`src/rtl/faculty_fighter_pkg.sv`:
```
// faculty_fighter_pkg: shared coordinate, direction and projectile-slot types.
package faculty_fighter_pkg;
    typedef logic [9:0] coord_t;
    typedef enum logic {DIR_RIGHT, DIR_LEFT} dir_e;
    localparam int SCREEN_W = 640;
    localparam int SCREEN_H = 480;
    typedef struct packed {
        logic   active;
        coord_t x;
        coord_t y;
        dir_e   dir;
    } proj_slot_t;
endpackage

```
`src/rtl/proj_slot.sv`:
```
// proj_slot: one projectile slot (state, per-tick move, bound check, hit check, pixel test).
// Ports: i_clk/i_rst clock and async reset; i_clr sync clear; i_tick frame tick;
//        i_spawn/i_x/i_y/i_dir load a new projectile; i_tgt_* target box;
//        i_draw_x/i_draw_y current pixel; o_active slot busy; o_hit hit on this tick;
//        o_pix current pixel lies on this projectile.
module proj_slot
    import faculty_fighter_pkg::*;
#(
    parameter int STEP      = 4,
    parameter int PROJ_SIZE = 4,
    parameter int X_MIN     = 0,
    parameter int X_MAX     = 639
) (
    input  logic   i_clk,
    input  logic   i_rst,
    input  logic   i_clr,
    input  logic   i_tick,
    input  logic   i_spawn,
    input  coord_t i_x,
    input  coord_t i_y,
    input  logic   i_dir,
    input  coord_t i_tgt_x,
    input  coord_t i_tgt_y,
    input  coord_t i_tgt_w,
    input  coord_t i_tgt_h,
    input  coord_t i_draw_x,
    input  coord_t i_draw_y,
    output logic   o_active,
    output logic   o_hit,
    output logic   o_pix
);
    localparam logic signed [10:0] L_STEP = 11'(STEP);
    localparam logic signed [10:0] L_LO   = 11'(X_MIN + PROJ_SIZE);
    localparam logic signed [10:0] L_HI   = 11'(X_MAX - PROJ_SIZE);
    localparam logic signed [10:0] L_PS   = 11'(PROJ_SIZE);
    proj_slot_t r_s;
    logic signed [10:0] w_x, w_nx, w_dx, w_dy;
    logic signed [11:0] w_cx, w_cy, w_tx0, w_tx1, w_ty0, w_ty1;
    logic w_oob, w_in;
    // Target end coordinates can exceed 1023, so the hit compare is one bit wider than the move.
    always_comb begin
        w_x   = signed'({1'b0, r_s.x});
        w_nx  = (r_s.dir == DIR_LEFT) ? w_x - L_STEP : w_x + L_STEP;
        w_oob = (w_nx < L_LO) || (w_nx > L_HI);
        w_cx  = {w_nx[10], w_nx};
        w_cy  = signed'({2'b0, r_s.y});
        w_tx0 = signed'({2'b0, i_tgt_x});
        w_tx1 = w_tx0 + signed'({2'b0, i_tgt_w});
        w_ty0 = signed'({2'b0, i_tgt_y});
        w_ty1 = w_ty0 + signed'({2'b0, i_tgt_h});
        w_in  = (w_cx >= w_tx0) && (w_cx < w_tx1) && (w_cy >= w_ty0) && (w_cy < w_ty1);
        w_dx  = signed'({1'b0, i_draw_x}) - w_x;
        w_dy  = signed'({1'b0, i_draw_y}) - signed'({1'b0, r_s.y});
    end
    assign o_active = r_s.active;
    // Out-of-bounds wins over a hit: only in-bounds slots report.
    assign o_hit = i_tick && r_s.active && !w_oob && w_in;
    assign o_pix = r_s.active && (w_dx >= -L_PS) && (w_dx <= L_PS) && (w_dy >= -L_PS) && (w_dy <= L_PS);
    always_ff @(posedge i_clk or posedge i_rst) begin
        if (i_rst) begin
            r_s <= '0;
        end else if (i_clr) begin
            r_s <= '0;
        end else if (i_tick && r_s.active) begin
            r_s.x <= w_nx[9:0];
            if (w_oob || w_in) r_s.active <= 1'b0;
        end else if (i_spawn) begin
            r_s <= '{active: 1'b1, x: i_x, y: i_y, dir: dir_e'(i_dir)};
        end
    end
endmodule

```
`src/rtl/projectile_pool.sv`:
```
// projectile_pool: multi-slot projectile manager with cooldown, motion, despawn and hit detection.
// Ports: i_clk/i_rst clock and async reset; i_frame_clk VGA_VS (rising edge = frame tick);
//        i_enable battle active; i_fire shoot request; i_dir 0=right 1=left;
//        i_shooter_x/y spawn centre; i_target_* target box; i_draw_x/y current pixel;
//        o_is_proj pixel on a projectile; o_hit 1-clk hit pulse; o_hit_count hits on last tick;
//        o_active_mask per-slot active; o_cooldown_busy cooldown non-zero.
// Build option: PROJ_AUTOFIRE_EN makes a held fire request a shot on every tick.
module projectile_pool
    import faculty_fighter_pkg::*;
#(
    parameter int NUM_SLOTS       = 4,
    parameter int STEP            = 4,
    parameter int PROJ_SIZE       = 4,
    parameter int COOLDOWN_FRAMES = 15,
    parameter int X_MIN           = 0,
    parameter int X_MAX           = 639
) (
    input  logic                               i_clk,
    input  logic                               i_rst,
    input  logic                               i_frame_clk,
    input  logic                               i_enable,
    input  logic                               i_fire,
    input  logic                               i_dir,
    input  logic [9:0]                         i_shooter_x,
    input  logic [9:0]                         i_shooter_y,
    input  logic [9:0]                         i_target_x,
    input  logic [9:0]                         i_target_y,
    input  logic [9:0]                         i_target_x_size,
    input  logic [9:0]                         i_target_y_size,
    input  logic [9:0]                         i_draw_x,
    input  logic [9:0]                         i_draw_y,
    output logic                               o_is_proj,
    output logic                               o_hit,
    output logic [$clog2(NUM_SLOTS+1)-1:0]     o_hit_count,
    output logic [NUM_SLOTS-1:0]               o_active_mask,
    output logic                               o_cooldown_busy
);
    localparam int CW  = $clog2(NUM_SLOTS + 1);
    localparam int CDW = (COOLDOWN_FRAMES > 0) ? $clog2(COOLDOWN_FRAMES + 1) : 1;
    logic [1:0]           r_sync;
    logic                 r_vs_d, r_fire_d, r_pending, r_hit;
    logic [CDW-1:0]       r_cd;
    logic [CW-1:0]        r_hit_count, w_cnt;
    logic [NUM_SLOTS-1:0] w_free, w_first, w_spawn, w_hits, w_pix;
    logic                 w_tick, w_fire_rise, w_req, w_do_spawn;
    assign w_tick      = r_sync[1] && !r_vs_d && i_enable;
    assign w_fire_rise = i_fire && !r_fire_d;
`ifdef PROJ_AUTOFIRE_EN
    assign w_req = r_pending || w_fire_rise || i_fire;
`else
    assign w_req = r_pending || w_fire_rise;
`endif
    // Lowest-index free slot, judged on pre-tick state so a slot freed this tick waits one tick.
    assign w_free     = ~o_active_mask;
    assign w_first    = w_free & (~w_free + 1'b1);
    assign w_do_spawn = w_tick && w_req && (r_cd == '0) && (w_free != '0);
    assign w_spawn    = w_do_spawn ? w_first : '0;
    always_comb begin
        w_cnt = '0;
        for (int k = 0; k < NUM_SLOTS; k++) w_cnt = w_cnt + CW'(w_hits[k]);
    end
    for (genvar i = 0; i < NUM_SLOTS; i++) begin : g_slot
        proj_slot #(.STEP(STEP), .PROJ_SIZE(PROJ_SIZE), .X_MIN(X_MIN), .X_MAX(X_MAX)) u_slot (
            .i_clk(i_clk), .i_rst(i_rst), .i_clr(!i_enable), .i_tick(w_tick), .i_spawn(w_spawn[i]),
            .i_x(i_shooter_x), .i_y(i_shooter_y), .i_dir(i_dir),
            .i_tgt_x(i_target_x), .i_tgt_y(i_target_y), .i_tgt_w(i_target_x_size), .i_tgt_h(i_target_y_size),
            .i_draw_x(i_draw_x), .i_draw_y(i_draw_y),
            .o_active(o_active_mask[i]), .o_hit(w_hits[i]), .o_pix(w_pix[i])
        );
    end
    always_ff @(posedge i_clk or posedge i_rst) begin
        if (i_rst) begin
            r_sync      <= '0;
            r_vs_d      <= 1'b0;
            r_fire_d    <= 1'b0;
            r_pending   <= 1'b0;
            r_cd        <= '0;
            r_hit       <= 1'b0;
            r_hit_count <= '0;
        end else begin
            r_sync   <= {r_sync[0], i_frame_clk};
            r_vs_d   <= r_sync[1];
            r_fire_d <= i_fire;
            r_hit    <= w_tick && (w_hits != '0);
            if (w_tick) r_hit_count <= w_cnt;
            if (!i_enable) begin
                r_pending <= 1'b0;
                r_cd      <= '0;
            end else if (w_tick) begin
                r_pending <= 1'b0;
                r_cd      <= w_do_spawn ? CDW'(COOLDOWN_FRAMES) : (r_cd != '0) ? r_cd - CDW'(1) : r_cd;
            end else if (w_fire_rise) begin
                r_pending <= 1'b1;
            end
        end
    end
    assign o_is_proj       = |w_pix;
    assign o_hit           = r_hit;
    assign o_hit_count     = r_hit_count;
    assign o_cooldown_busy = (r_cd != '0);
endmodule

```
`config.mk`:
```
export PLATFORM = asap7
export DESIGN_NAME = projectile_pool
export DESIGN_NICKNAME = d
export VERILOG_FILES = /design/src/rtl/faculty_fighter_pkg.sv /design/src/rtl/proj_slot.sv /design/src/rtl/projectile_pool.sv
export SDC_FILE = /design/constraint.sdc
export NUM_CORES = 1
export LEC_CHECK = 0
export ABC_CLOCK_PERIOD_IN_PS = 1090
export BUFFER_PORTS_ARGS = -buffer_cell BUFx2_ASAP7_75t_R
export CORE_ASPECT_RATIO = 1.25
export CORE_MARGIN = 1.2
export CORE_UTILIZATION = 55
export CORNER = TC
export CTS_CLUSTER_DIAMETER = 40
export CTS_CLUSTER_SIZE = 30
export DETAILED_ROUTE_END_ITERATION = 6
export PLACE_DENSITY = 0.75
export REMOVE_ABC_BUFFERS = 1
export SETUP_SLACK_MARGIN = 30.0
export SYNTH_ARGS = -nofsm -noshare
export SYNTH_HDL_FRONTEND = slang
export SYNTH_HIERARCHICAL = 1
export SYNTH_MINIMUM_KEEP_SIZE = 0
export SYNTH_SLANG_ARGS = --single-unit
```
`constraint.sdc`:
```
# times in ps, capacitances in fF
create_clock -name i_clk -period 1090 [get_ports i_clk]
set_clock_uncertainty 15 [all_clocks]
set_input_delay 109 -clock i_clk [delete_from_list [all_inputs] [get_ports i_clk]]
set_output_delay 109 -clock i_clk [all_outputs]
set_load 1 [all_outputs]
```
==> run summary, run 1 <==
status = finished clean
n_diodes = 0
P_int = 0.000183 W
post-synth top area cell = DFFASRHQNx1
top post-synthesis cells by count = XNOR2x2 (206), INVx1 (201), MAJx2 (140), AO21x1 (116), AO22x1 (112)
sequential share of the synthesized area = 15.6%
Gate power share = 52.3%
total area of sequential cells = 38.3 µm²
iteration count of the initial detailed-routing pass = 6
remaining global-route overflow = 0
post_cts resized = 0
# IOs = 96
Max Cap Viol = 0
Final ANT Viol Nets = 0
CP max FO = 9
Hold Fails Final Rpt = 0
WS Path Type = register to primary output
core footprint = 436 µm²
global placement routability congestion = 0.592
grt M2 use = 28.9%
fmax = 1300 MHz
area delta synth->final = 4.63%
hold path depth = 1
largest net degree at the start of global routing = 37
drt total wl = 6360 µm
area of the multi-input gates = 190 µm²
Vias/cell = 8.94
worst-margin pin slew = 247 ps
LEAKAGE = 203 nW
CP Capture Type = primary output
M4 GRT Util = 2.22%
Cell Area, Synth = 245 µm²
Worst R2R Setup Slack = 361 ps
GRT Overall Usage = 13.5%
RSZ-0062 raised after global routing = false
root buf cell = BUFx8
post-synth cell types = 47
ys flop type = DFFASRHQNx1
Max Slew Vio Count = 0
peak supply drop = 0.584 mV
Tmin final = 769 ps
fraction of registers with async set/reset = 100%
Slowest-stage cell, CP = DFFASRHQNx1
I/O Buffers = 95
Final nets = 2143
max incr delay on CP = 98 ps
count leader, synth = XNOR2x2
Sink Count = 101
fillcell total = 2339
clock power share = 26.5%
worst r2r src = g_slot[1].u_slot/r_s[0]
hold_sp = r_sync[0]
Final Setup Violations = 0
M3 GRT Util = 31.5%
DP HPWL = 4840 µm
worst hold slack = 31.6 ps
Worst R2R End = o_hit_count[0]
worst path required time = 966 ps
TritonCTS buffer count = 9
busiest grt layer = M3
drt first-iter violations = 569
# rows = 86
Die X = 21.3 µm
Routed WL per cell = 2.89 µm
top cells by area, synth = DFFASRHQNx1 (16%), XNOR2x2 (13%), MAJx2 (7.5%), AO22x1 (6.0%), XOR2x2 (5.0%)
CTS tree = built
first-pass GRT wire length = 9550 µm
Endpoint, Worst Hold = r_sync[1]
Switch Pwr = 0.000125 W
crit share post-route = 70.5%
DR vias = 19700
most used cell along the critical path = MAJx2
worst path cell trace = INVx1, FAx1, INVx1, FAx1, MAJx2, MAJx2, MAJx2, MAJx2, MAJx2, MAJx2, INVx1, AND4x1, NAND3x1, AOI22x1, OR4x1, BUFx2
Critical Path AT = 645 ps
Die H = 26.0 µm
reg2reg path depth = 16
Post-CTS Setup Inserts = 0
clk slew on worst S/H paths = 21 ps
Hold Buf Count CTS = 0
pwr/cell area = 1200 nW/µm²
Flop pwr share = 21.2%
Initial Util = 56.2%
sw frac = 40.6%
Critical Path Source Type = register
Avg Cell Area, Syn = 0.128 µm²
CTS max path bufs = 2
top cell type's share of synthesized area = 15.6%
TNS Setup = 0 ps
number of global-route vias before repair = 17400
die area = 553 µm²
DRC Markers = 0
Yosys reg bits = 101
Hold WC Path Type = register to register
worst skew pair latency = 59 ps
Mapped Cells = 1914
Yosys Warn Count = 36
Slew HR = 22.7%
share of layout cells above drive strength 1 = 43.5%
htree depth = 3
==> logic make-up (layout without fill, tap and decap cells) <==
family	after synthesis	count (layout)	share of synthesized area, %
flip-flops	101	101	15.6
buffers and inverters	297	316	6.74
adder cells (fa/ha/maj)	173	173	10.2
AND/OR/NAND/NOR	505	505	19.6
AO/OA/AOI/OAI	535	535	28.1
XOR/XNOR	298	298	19.6
other	5	101	0.0892
==> worst max-delay path: cells and delay by family, from the launching register on <==
kind	cells	cell delay [ps]
buffers and inverters	4	119
AOI/OAI and AO/OA	1	25
DFF	1	98
and+or+nand+nor	3	76
adders and majority gates	8	262
==> per-stage QoR <==
stage               cells  setup WS [ps]  area [µm²]  utilization (%)  total power (W)
floorplan            1917            385         242                -         0.000189
global route         2201            300         256             58.8         0.000318
global placement     2185            297         254             58.2         0.000226
detailed placement   2185            285         254             58.2         0.000227
finish               2201            321         256             58.8         0.000308
CTS                  2201            323         256             58.8         0.000307
==> area by class of cell <==
cell class | count | area share [%]
Timing Repair Buffer | 96 | 2.73
Tie cell | 101 | 1.72
Tap cell | 172 | 1.96
Inverter | 204 | 3.50
Clock inverter | 5 | 0.273
Sequential cell | 101 | 14.9
Multi-Input combinational cell | 1511 | 74.1
Clock buffer | 11 | 0.762
==> flip-flops by register name, indices dropped and copies added (netlist names) <==
name                    cells
g_slot.u_slot/r_s          84
g_slot.u_slot/o_active      4
r_cd                        4
o_hit_count                 3
r_sync                      2
o_hit                       1
r_fire_d                    1
r_pending                   1
r_vs_d                      1
==> placed cells by master, fill, tap and decap left out, types with 38 or more instances in the layout <==
master,Yosys,layout
NAND2x1,84,84
BUFx2,65,95
OR4x1,63,63
DFFASRHQNx1,101,101
TIEHIx1,5,101
AO21x1,116,116
AO22x1,112,112
MAJx2,140,140
AND2x2,70,70
AND3x1,56,56
OA211x2,76,76
OA21x2,38,38
XNOR2x2,206,206
OR3x1,52,52
XOR2x2,76,76
INVx1,201,201
OR2x2,68,68
==> power by group through the flow <==
stage          Combinational, W  Sequential, W   Clock, W
3_3_place_gp           0.000158      0.0000673          0
4_1_cts                0.000160      0.0000655  0.0000810
2_1_floorplan          0.000122      0.0000669          0
5_1_grt                0.000167      0.0000655  0.0000848
6_report               0.000161      0.0000655  0.0000816
3_5_place_dp           0.000160      0.0000674          0
==> metal layers <==
layer  vias up  wire length (µm)
M7           -                 0
M6           0                 2
M5           4               131
M4         117               739
M3        1373              3480
M2       11200              2010
M1        7026                 -
==> how the worst max path moves through the flow <==
stage / start / end / depth (start not counted)
2_1_floorplan: i_target_y_size[1] / o_hit_count[0] / 18
3_3_place_gp: i_target_y[1] / o_hit_count[0] / 19
3_5_place_dp: i_target_y[1] / o_hit_count[0] / 19
4_1_cts: g_slot[3].u_slot/r_s[13] / o_is_proj / 16
5_1_grt: g_slot[3].u_slot/r_s[13] / o_is_proj / 16
6_report: g_slot[3].u_slot/r_s[13] / o_is_proj / 16
Note: power is estimated with default switching activity, not from simulation.
==> run 2: changes to the inputs <==
Settings changed: ABC_AREA set to 1, ABC_CLOCK_PERIOD_IN_PS 1090 to 780, PLACE_DENSITY 0.75 to 0.74.
Clock period 1090 ps to 780 ps, I/O delays scaled along.
==> run 2 against run 1 <==
Compared with the run above: register-to-register slack lost 230 ps; global-route usage shrank 0.86 points; wire length grew 11%; critical path type unchanged; largest cell class unchanged; largest power group unchanged.
==> run summary, run 2 <==
clock power share = 15.1% (was 26.5%)
worst-margin pin slew = 221 ps (was 247 ps)
Initial Util = 55.8% (was 56.2%)
WL M3 = 3920 µm (was 3480 µm)
clk slew on worst S/H paths = 20 ps (was 21 ps)
commonest non-fill, non-tap cell in the layout = INVx1 (was XNOR2x2)
Final ANT Viol Nets = 0 (unchanged)
Slew HR = 31.0% (was 22.7%)
Hold Buf Count CTS = 0 (unchanged)
top cell type's share of synthesized area = 12.7% (was 15.6%)
RSZ-0062 raised after global routing = false (unchanged)
# rows = 96 (was 86)
Hold WC Path Type = input pin to register (was register to register)
CP Capture Type = primary output (unchanged)
Cell Area, Synth = 302 µm² (was 245 µm²)
Top reg by flops = g_slot.u_slot/r_s (unchanged)
M3 GRT Util = 29.6% (was 31.5%)
worst skew pair latency = 59 ps (about the same)
Post-CTS Setup Inserts = 0 (unchanged)
remaining global-route overflow = 0 (unchanged)
n_diodes = 0 (unchanged)
post-synth top area cell = DFFASRHQNx1 (unchanged)
Tmin final = 696 ps
share of layout cells above drive strength 1 = 25.3% (was 43.5%)
Gate power share = 67.1% (was 52.3%)
TNS Setup = 0 ps (unchanged)
Hold Fails Final Rpt = 0 (unchanged)
WS Path Type = register to primary output (unchanged)
busiest grt layer = M3 (unchanged)
CTS tree = built (unchanged)
Die X = 23.4 µm (was 21.3 µm)
Sink Count = 101 (unchanged)
DR vias = 23300 (was 19700)
number of global-route vias before repair = 21500 (was 17400)
Max Slew Vio Count = 0 (unchanged)
worst path required time = 687 ps (was 966 ps)
area delta synth->final = 4.18% (was 4.63%)
Critical Path Source = g_slot[1].u_slot/r_s[12] (was g_slot[3].u_slot/r_s[13])
top cells by area, synth = DFFASRHQNx1 (13%), XOR2x2 (10%), AOI21x1 (8.6%), OAI21x1 (8.6%), NOR2x1 (8.1%) (was DFFASRHQNx1 (16%), XNOR2x2 (13%), MAJx2 (7.5%), AO22x1 (6.0%), XOR2x2 (5.0%))
TritonCTS buffer count = 9 (unchanged)
grt M2 use = 26.4% (was 28.9%)
Non-Filler Instances = 3054 (was 2201)
Yosys Warn Count = 36 (unchanged)
die area = 668 µm² (was 553 µm²)
Mapped Cells = 2733 (was 1914)
Pwr Total = 0.000703 W (was 0.000308 W)
iteration count of the initial detailed-routing pass = 4 (was 6)
top post-synthesis cells by count = INVx1 (439), NOR2x1 (280), NAND2x1 (279), AOI21x1 (223), OAI21x1 (223) (was XNOR2x2 (206), INVx1 (201), MAJx2 (140), AO21x1 (116), AO22x1 (112))
Final nets = 2976 (was 2143)
worst hold slack = 4.70 ps (was 31.6 ps)
Yosys reg bits = 101 (unchanged)
pwr/cell area = 2230 nW/µm² (was 1200 nW/µm²)
worst r2r src = g_slot[1].u_slot/r_s[13] (was g_slot[1].u_slot/r_s[0])
root buf cell = BUFx8 (unchanged)
LEAKAGE = 224 nW (was 203 nW)
Final Setup Violations = 0 (unchanged)
Switch Pwr = 0.000348 W (was 0.000125 W)
GRT Overall Usage = 12.6% (was 13.5%)
count leader, synth = INVx1 (was XNOR2x2)
status = finished clean (unchanged)
DP HPWL = 6000 µm (was 4840 µm)
DRC Markers = 0 (unchanged)
post_cts resized = 0 (unchanged)
Critical Path Source Type = register (unchanged)
M2 Routed Length = 2310 µm (was 2010 µm)
# IOs = 96 (unchanged)
number of flip-flops in the largest register = 84 (unchanged)
routed wl M4 = 595 µm (was 739 µm)
global placement routability congestion = 0.607 (was 0.592)
fmax = 1440 MHz
sequential share of the synthesized area = 12.7% (was 15.6%)
CTS max path bufs = 2 (unchanged)
first-pass GRT wire length = 10900 µm (was 9550 µm)
crit share post-route = 89.2%
dpl cells = 3038 (was 2185)
Max Cap Viol = 0 (unchanged)
ys flop type = DFFASRHQNx1 (unchanged)
CP max FO = 6 (was 9)
htree depth = 3 (unchanged)
hold_sp = i_frame_clk (was r_sync[0])
Vias/cell = 7.63 (was 8.94)
drt total wl = 7070 µm (was 6360 µm)
Routed WL per cell = 2.31 µm (was 2.89 µm)
Die H = 28.6 µm (was 26.0 µm)
post-synth cell types = 36 (was 47)
Avg Cell Area, Syn = 0.111 µm² (was 0.128 µm²)
M4 GRT Util = 1.49% (was 2.22%)
peak supply drop = 1.02 mV (was 0.584 mV)
P_int = 0.000355 W (was 0.000183 W)
commonest non-fill, non-tap cells in the layout = INVx1 (439), NOR2x1 (280), NAND2x1 (279), AOI21x1 (223), OAI21x1 (223) (was XNOR2x2 (206), INVx1 (201), MAJx2 (140), AO21x1 (116), AO22x1 (112))
Flop pwr share = 17.7% (was 21.2%)
fraction of registers with async set/reset = 100% (unchanged)
sw frac = 49.5% (was 40.6%)
drt first-iter violations = 295 (was 569)
core footprint = 542 µm² (was 436 µm²)
Critical Path AT = 603 ps (was 645 ps)
largest net degree at the start of global routing = 29 (was 37)
I/O Buffers = 95 (unchanged)
==> run 2: through the flow <==
step                      util (%)  instance area, µm²  setup slack (ps)
after CTS                     58.1                 315              81.2
final                         58.1                 315              83.9
after global placement        57.7                 312              87.2
after detailed placement      57.7                 312              76.2
after global routing          58.1                 315              59.3
after floorplan                  -                 299               157
==> run 2: layer usage <==
| metal | up-vias | share of wire, % |
|---|---|---|
| M7 | - | 0 |
| M6 | 0 | 0 |
| M5 | 0 | 3.4 |
| M4 | 154 | 8.4 |
| M3 | 1304 | 55 |
| M2 | 12900 | 33 |
| M1 | 8931 | - |
==> run 2: kinds of logic (layout without fill, tap and decap cells) <==
logic type / Yosys count / count (layout) / synth area share [%]
xor+xnor: 285 / 285 / 15.2
simple gates: 944 / 944 / 30.1
flops: 101 / 101 / 12.7
buf+inv: 546 / 579 / 9.17
fa+ha+maj: 53 / 53 / 3.10
compound gates: 799 / 799 / 29.8
other cells: 5 / 101 / 0.0724
==> run 2: path summary, 6_finish.rpt <==
check                                                to  slack, ps  cells after the start
max in group asynchronous       g_slot[1].u_slot/r_s[7]        640                      2
min in group asynchronous                     r_sync[0]         40                      2
worst max-delay path                          o_is_proj         84                     17
worst min-delay path                          r_sync[0]          5                      1
worst min register to register                r_sync[1]         33                      1
worst max register to register           o_hit_count[1]        132                     20
==> run 2: critical path, stage by stage, from the launching register on <==
cell and delay, ps:
DFFASRHQNx1 88, XOR2x2 45, OA21x2 24, AOI21x1 12, FAx1 34, INVx1 24, FAx1 35, AND3x1 35
OA22x2 27, AND3x1 27, NOR2x1 15, XOR2x2 39, NOR2x1 10, AO21x1 22, NAND2x1 14, NOR3x1 21
OR4x1 45, BUFx2 24
==> run 2: layout make-up <==
cell class | count | area, µm²
fill | 3021 | 227
tap | 192 | 5.60
clock inverter | 2 | 0.219
clock buffer | 14 | 2.04
sequential | 101 | 38.3
tie | 101 | 4.42
timing repair buffer | 106 | 7.89
multi-input combinational | 2081 | 236
inverter | 457 | 20.4
==> run 2: power by group through the flow <==
stage	Sequential (W)	Combinational [W]	Clock, W
after floorplan	0.000125	0.000397	0
after global placement	0.000127	0.000463	0
after detailed placement	0.000127	0.000470	0
after CTS	0.000124	0.000471	0.000107
after global routing	0.000125	0.000493	0.000111
final	0.000125	0.000472	0.000106
==> run 3: changes to the inputs <==
Settings changed: CORE_UTILIZATION 55 to 60, PLACE_DENSITY 0.74 to 0.8.
==> run 3 against run 2 <==
Compared with the run above: via count decreased by 0.34%; clock power increased by 14%; register-to-register slack got worse by 7 ps; power up 1.8%; combinational power about the same; worst hold slack worse by 0.60 ps; sequential share of layout area about the same; wire length shrank 0.64%; utilization is 5.3 points higher; first-iteration DRC count grew 19%; critical endpoint unchanged; die area down 7.6%; cell count is 0.43% lower; highest routed layer unchanged.
==> run summary, run 3 (synthesized netlist as in run 2, its figures left out) <==
LEAKAGE = 224 nW (about the same)
peak supply drop = 1.08 mV (was 1.02 mV)
iteration count of the initial detailed-routing pass = 4 (unchanged)
worst hold slack = 4.10 ps (was 4.70 ps)
drt total wl = 7020 µm (was 7070 µm)
Critical Path Source Type = register (unchanged)
TNS Setup = 0 ps (unchanged)
worst-margin pin slew = 221 ps (about the same)
Max Cap Viol = 0 (unchanged)
Vias/cell = 7.64 (was 7.63)
hold_sp = i_frame_clk (unchanged)
Slowest-stage cell, CP = DFFASRHQNx1 (unchanged)
Critical Path Source = g_slot[2].u_slot/r_s[12] (was g_slot[1].u_slot/r_s[12])
share of layout cells above drive strength 1 = 25.2% (was 25.3%)
Initial Util = 60.9% (was 55.8%)
DRC Markers = 0 (unchanged)
Sink Count = 101 (unchanged)
clk slew on worst S/H paths = 19 ps (was 20 ps)
# rows = 92 (was 96)
WS Path Type = register to primary output (unchanged)
Post-CTS Setup Inserts = 0 (unchanged)
GRT Overall Usage = 13.5% (was 12.6%)
# IOs = 96 (unchanged)
I/O Buffers = 95 (unchanged)
first-pass GRT wire length = 10800 µm (was 10900 µm)
Final Setup Violations = 0 (unchanged)
worst r2r src = g_slot[1].u_slot/r_s[13] (unchanged)
number of global-route vias before repair = 21700 (was 21500)
n_diodes = 0 (unchanged)
Top reg by flops = g_slot.u_slot/r_s (unchanged)
TritonCTS buffer count = 9 (unchanged)
max incr delay on CP = 87 ps (was 88 ps)
fmax = 1440 MHz (about the same)
htree depth = 3 (unchanged)
crit share post-route = 89.3% (was 89.2%)
CTS tree = built (unchanged)
CP max FO = 6 (unchanged)
root buf cell = BUFx8 (unchanged)
remaining global-route overflow = 0 (unchanged)
area delta synth->final = 4.10% (was 4.18%)
post_cts resized = 0 (unchanged)
DP HPWL = 5890 µm (was 6000 µm)
global placement routability congestion = 0.634 (was 0.607)
Pwr Total = 0.000715 W (was 0.000703 W)
largest net degree at the start of global routing = 29 (unchanged)
drt first-iter violations = 350 (was 295)
Tmin final = 697 ps (was 696 ps)
worst path required time = 687 ps (about the same)
fillcell total = 2776 (was 3021)
DR vias = 23200 (was 23300)
RSZ-0062 raised after global routing = false (unchanged)
CP Capture Type = primary output (unchanged)
total area of sequential cells = 38.3 µm² (unchanged)
Hold WC Path Type = input pin to register (unchanged)
Routed WL per cell = 2.31 µm (about the same)
area of the multi-input gates = 236 µm² (unchanged)
Final ANT Viol Nets = 0 (unchanged)
CTS max path bufs = 2 (unchanged)
Hold Fails Final Rpt = 0 (unchanged)
status = finished clean (unchanged)
Critical Path AT = 604 ps (was 603 ps)
pwr/cell area = 2280 nW/µm² (was 2230 nW/µm²)
Hold Buf Count CTS = 0 (unchanged)
number of flip-flops in the largest register = 84 (unchanged)
commonest non-fill, non-tap cells in the layout = INVx1 (439), NOR2x1 (280), NAND2x1 (279), AOI21x1 (223), OAI21x1 (223) (unchanged)
worst skew pair latency = 59 ps (about the same)
die area = 618 µm² (was 668 µm²)
Die H = 27.5 µm (was 28.6 µm)
Die X = 22.5 µm (was 23.4 µm)
Final nets = 2971 (was 2976)
core footprint = 496 µm² (was 542 µm²)
Max Slew Vio Count = 0 (unchanged)
worst path cell trace = XOR2x2, OA21x2, AOI21x1, FAx1, INVx1, FAx1, AND3x1, OA22x2, AND3x1, NOR2x1, XOR2x2, NOR2x1, AO21x1, NAND2x1, NOR3x1, OR4x1, BUFx2 (unchanged)
commonest non-fill, non-tap cell in the layout = INVx1 (unchanged)
Slew HR = 30.9% (was 31.0%)
==> run 3: final cells by class <==
| cell class | instances | share of cell area [%] |
|---|---|---|
| Tie cell | 101 | 1.40 |
| Multi-Input combinational cell | 2081 | 75.0 |
| Clock inverter | 1 | 0.0278 |
| Clock buffer | 15 | 0.830 |
| Sequential cell | 101 | 12.2 |
| Tap cell | 184 | 1.71 |
| Timing Repair Buffer | 101 | 2.37 |
| Inverter | 457 | 6.48 |
==> run 3: per-layer routing <==
layer / track usage, % / vias to the layer above / wire length [µm]
M1: - / 8922 / -
M2: 26.3 / 12800 / 2130
M3: 32.4 / 1331 / 3950
M4: 1.61 / 227 / 592
M5: 4.52 / 0 / 358
M6: 0 / 0 / 0
M7: 0 / - / 0
==> run 3: worst paths after layout <==
check	to	slack, ps	cells past startpoint
max	o_is_proj	83	17
min	r_sync[0]	4	1
max reg2reg	o_hit_count[1]	124	20
min reg2reg	r_sync[1]	33	1
max in group asynchronous	g_slot[1].u_slot/r_s[12]	640	2
min in group asynchronous	r_sync[1]	39	2
==> run 3: where the power goes <==
| group | switching, W | leakage, nW | internal [W] |
|---|---|---|---|
| registers | 0.0000172 | 15.4 | 0.000107 |
| clock network | 0.0000547 | 3.72 | 0.0000658 |
| logic | 0.000274 | 205 | 0.000196 |
| total | 0.000346 | 224 | 0.000369 |
==> run 3: worst max-delay path: cells and delay by family (launching register included) <==
| family | cells | cell delay (ps) |
|---|---|---|
| adder cells (fa/ha/maj) | 2 | 71 |
| AND/OR/NAND/NOR | 7 | 169 |
| buffers and inverters | 2 | 46 |
| AO/OA/AOI/OAI | 4 | 86 |
| XOR/XNOR | 2 | 83 |
| flip-flops | 1 | 87 |
==> run 3: per-stage QoR <==
stage | instance area (µm²) | util, % | std cells | setup slack (ps)
floorplan | 299 | - | 2740 | 157
global placement | 312 | 62.8 | 3025 | 48.5
detailed placement | 312 | 62.8 | 3025 | 34.9
CTS | 314 | 63.4 | 3041 | 83.2
global route | 314 | 63.4 | 3041 | 63.3
finish | 314 | 63.4 | 3041 | 83.5
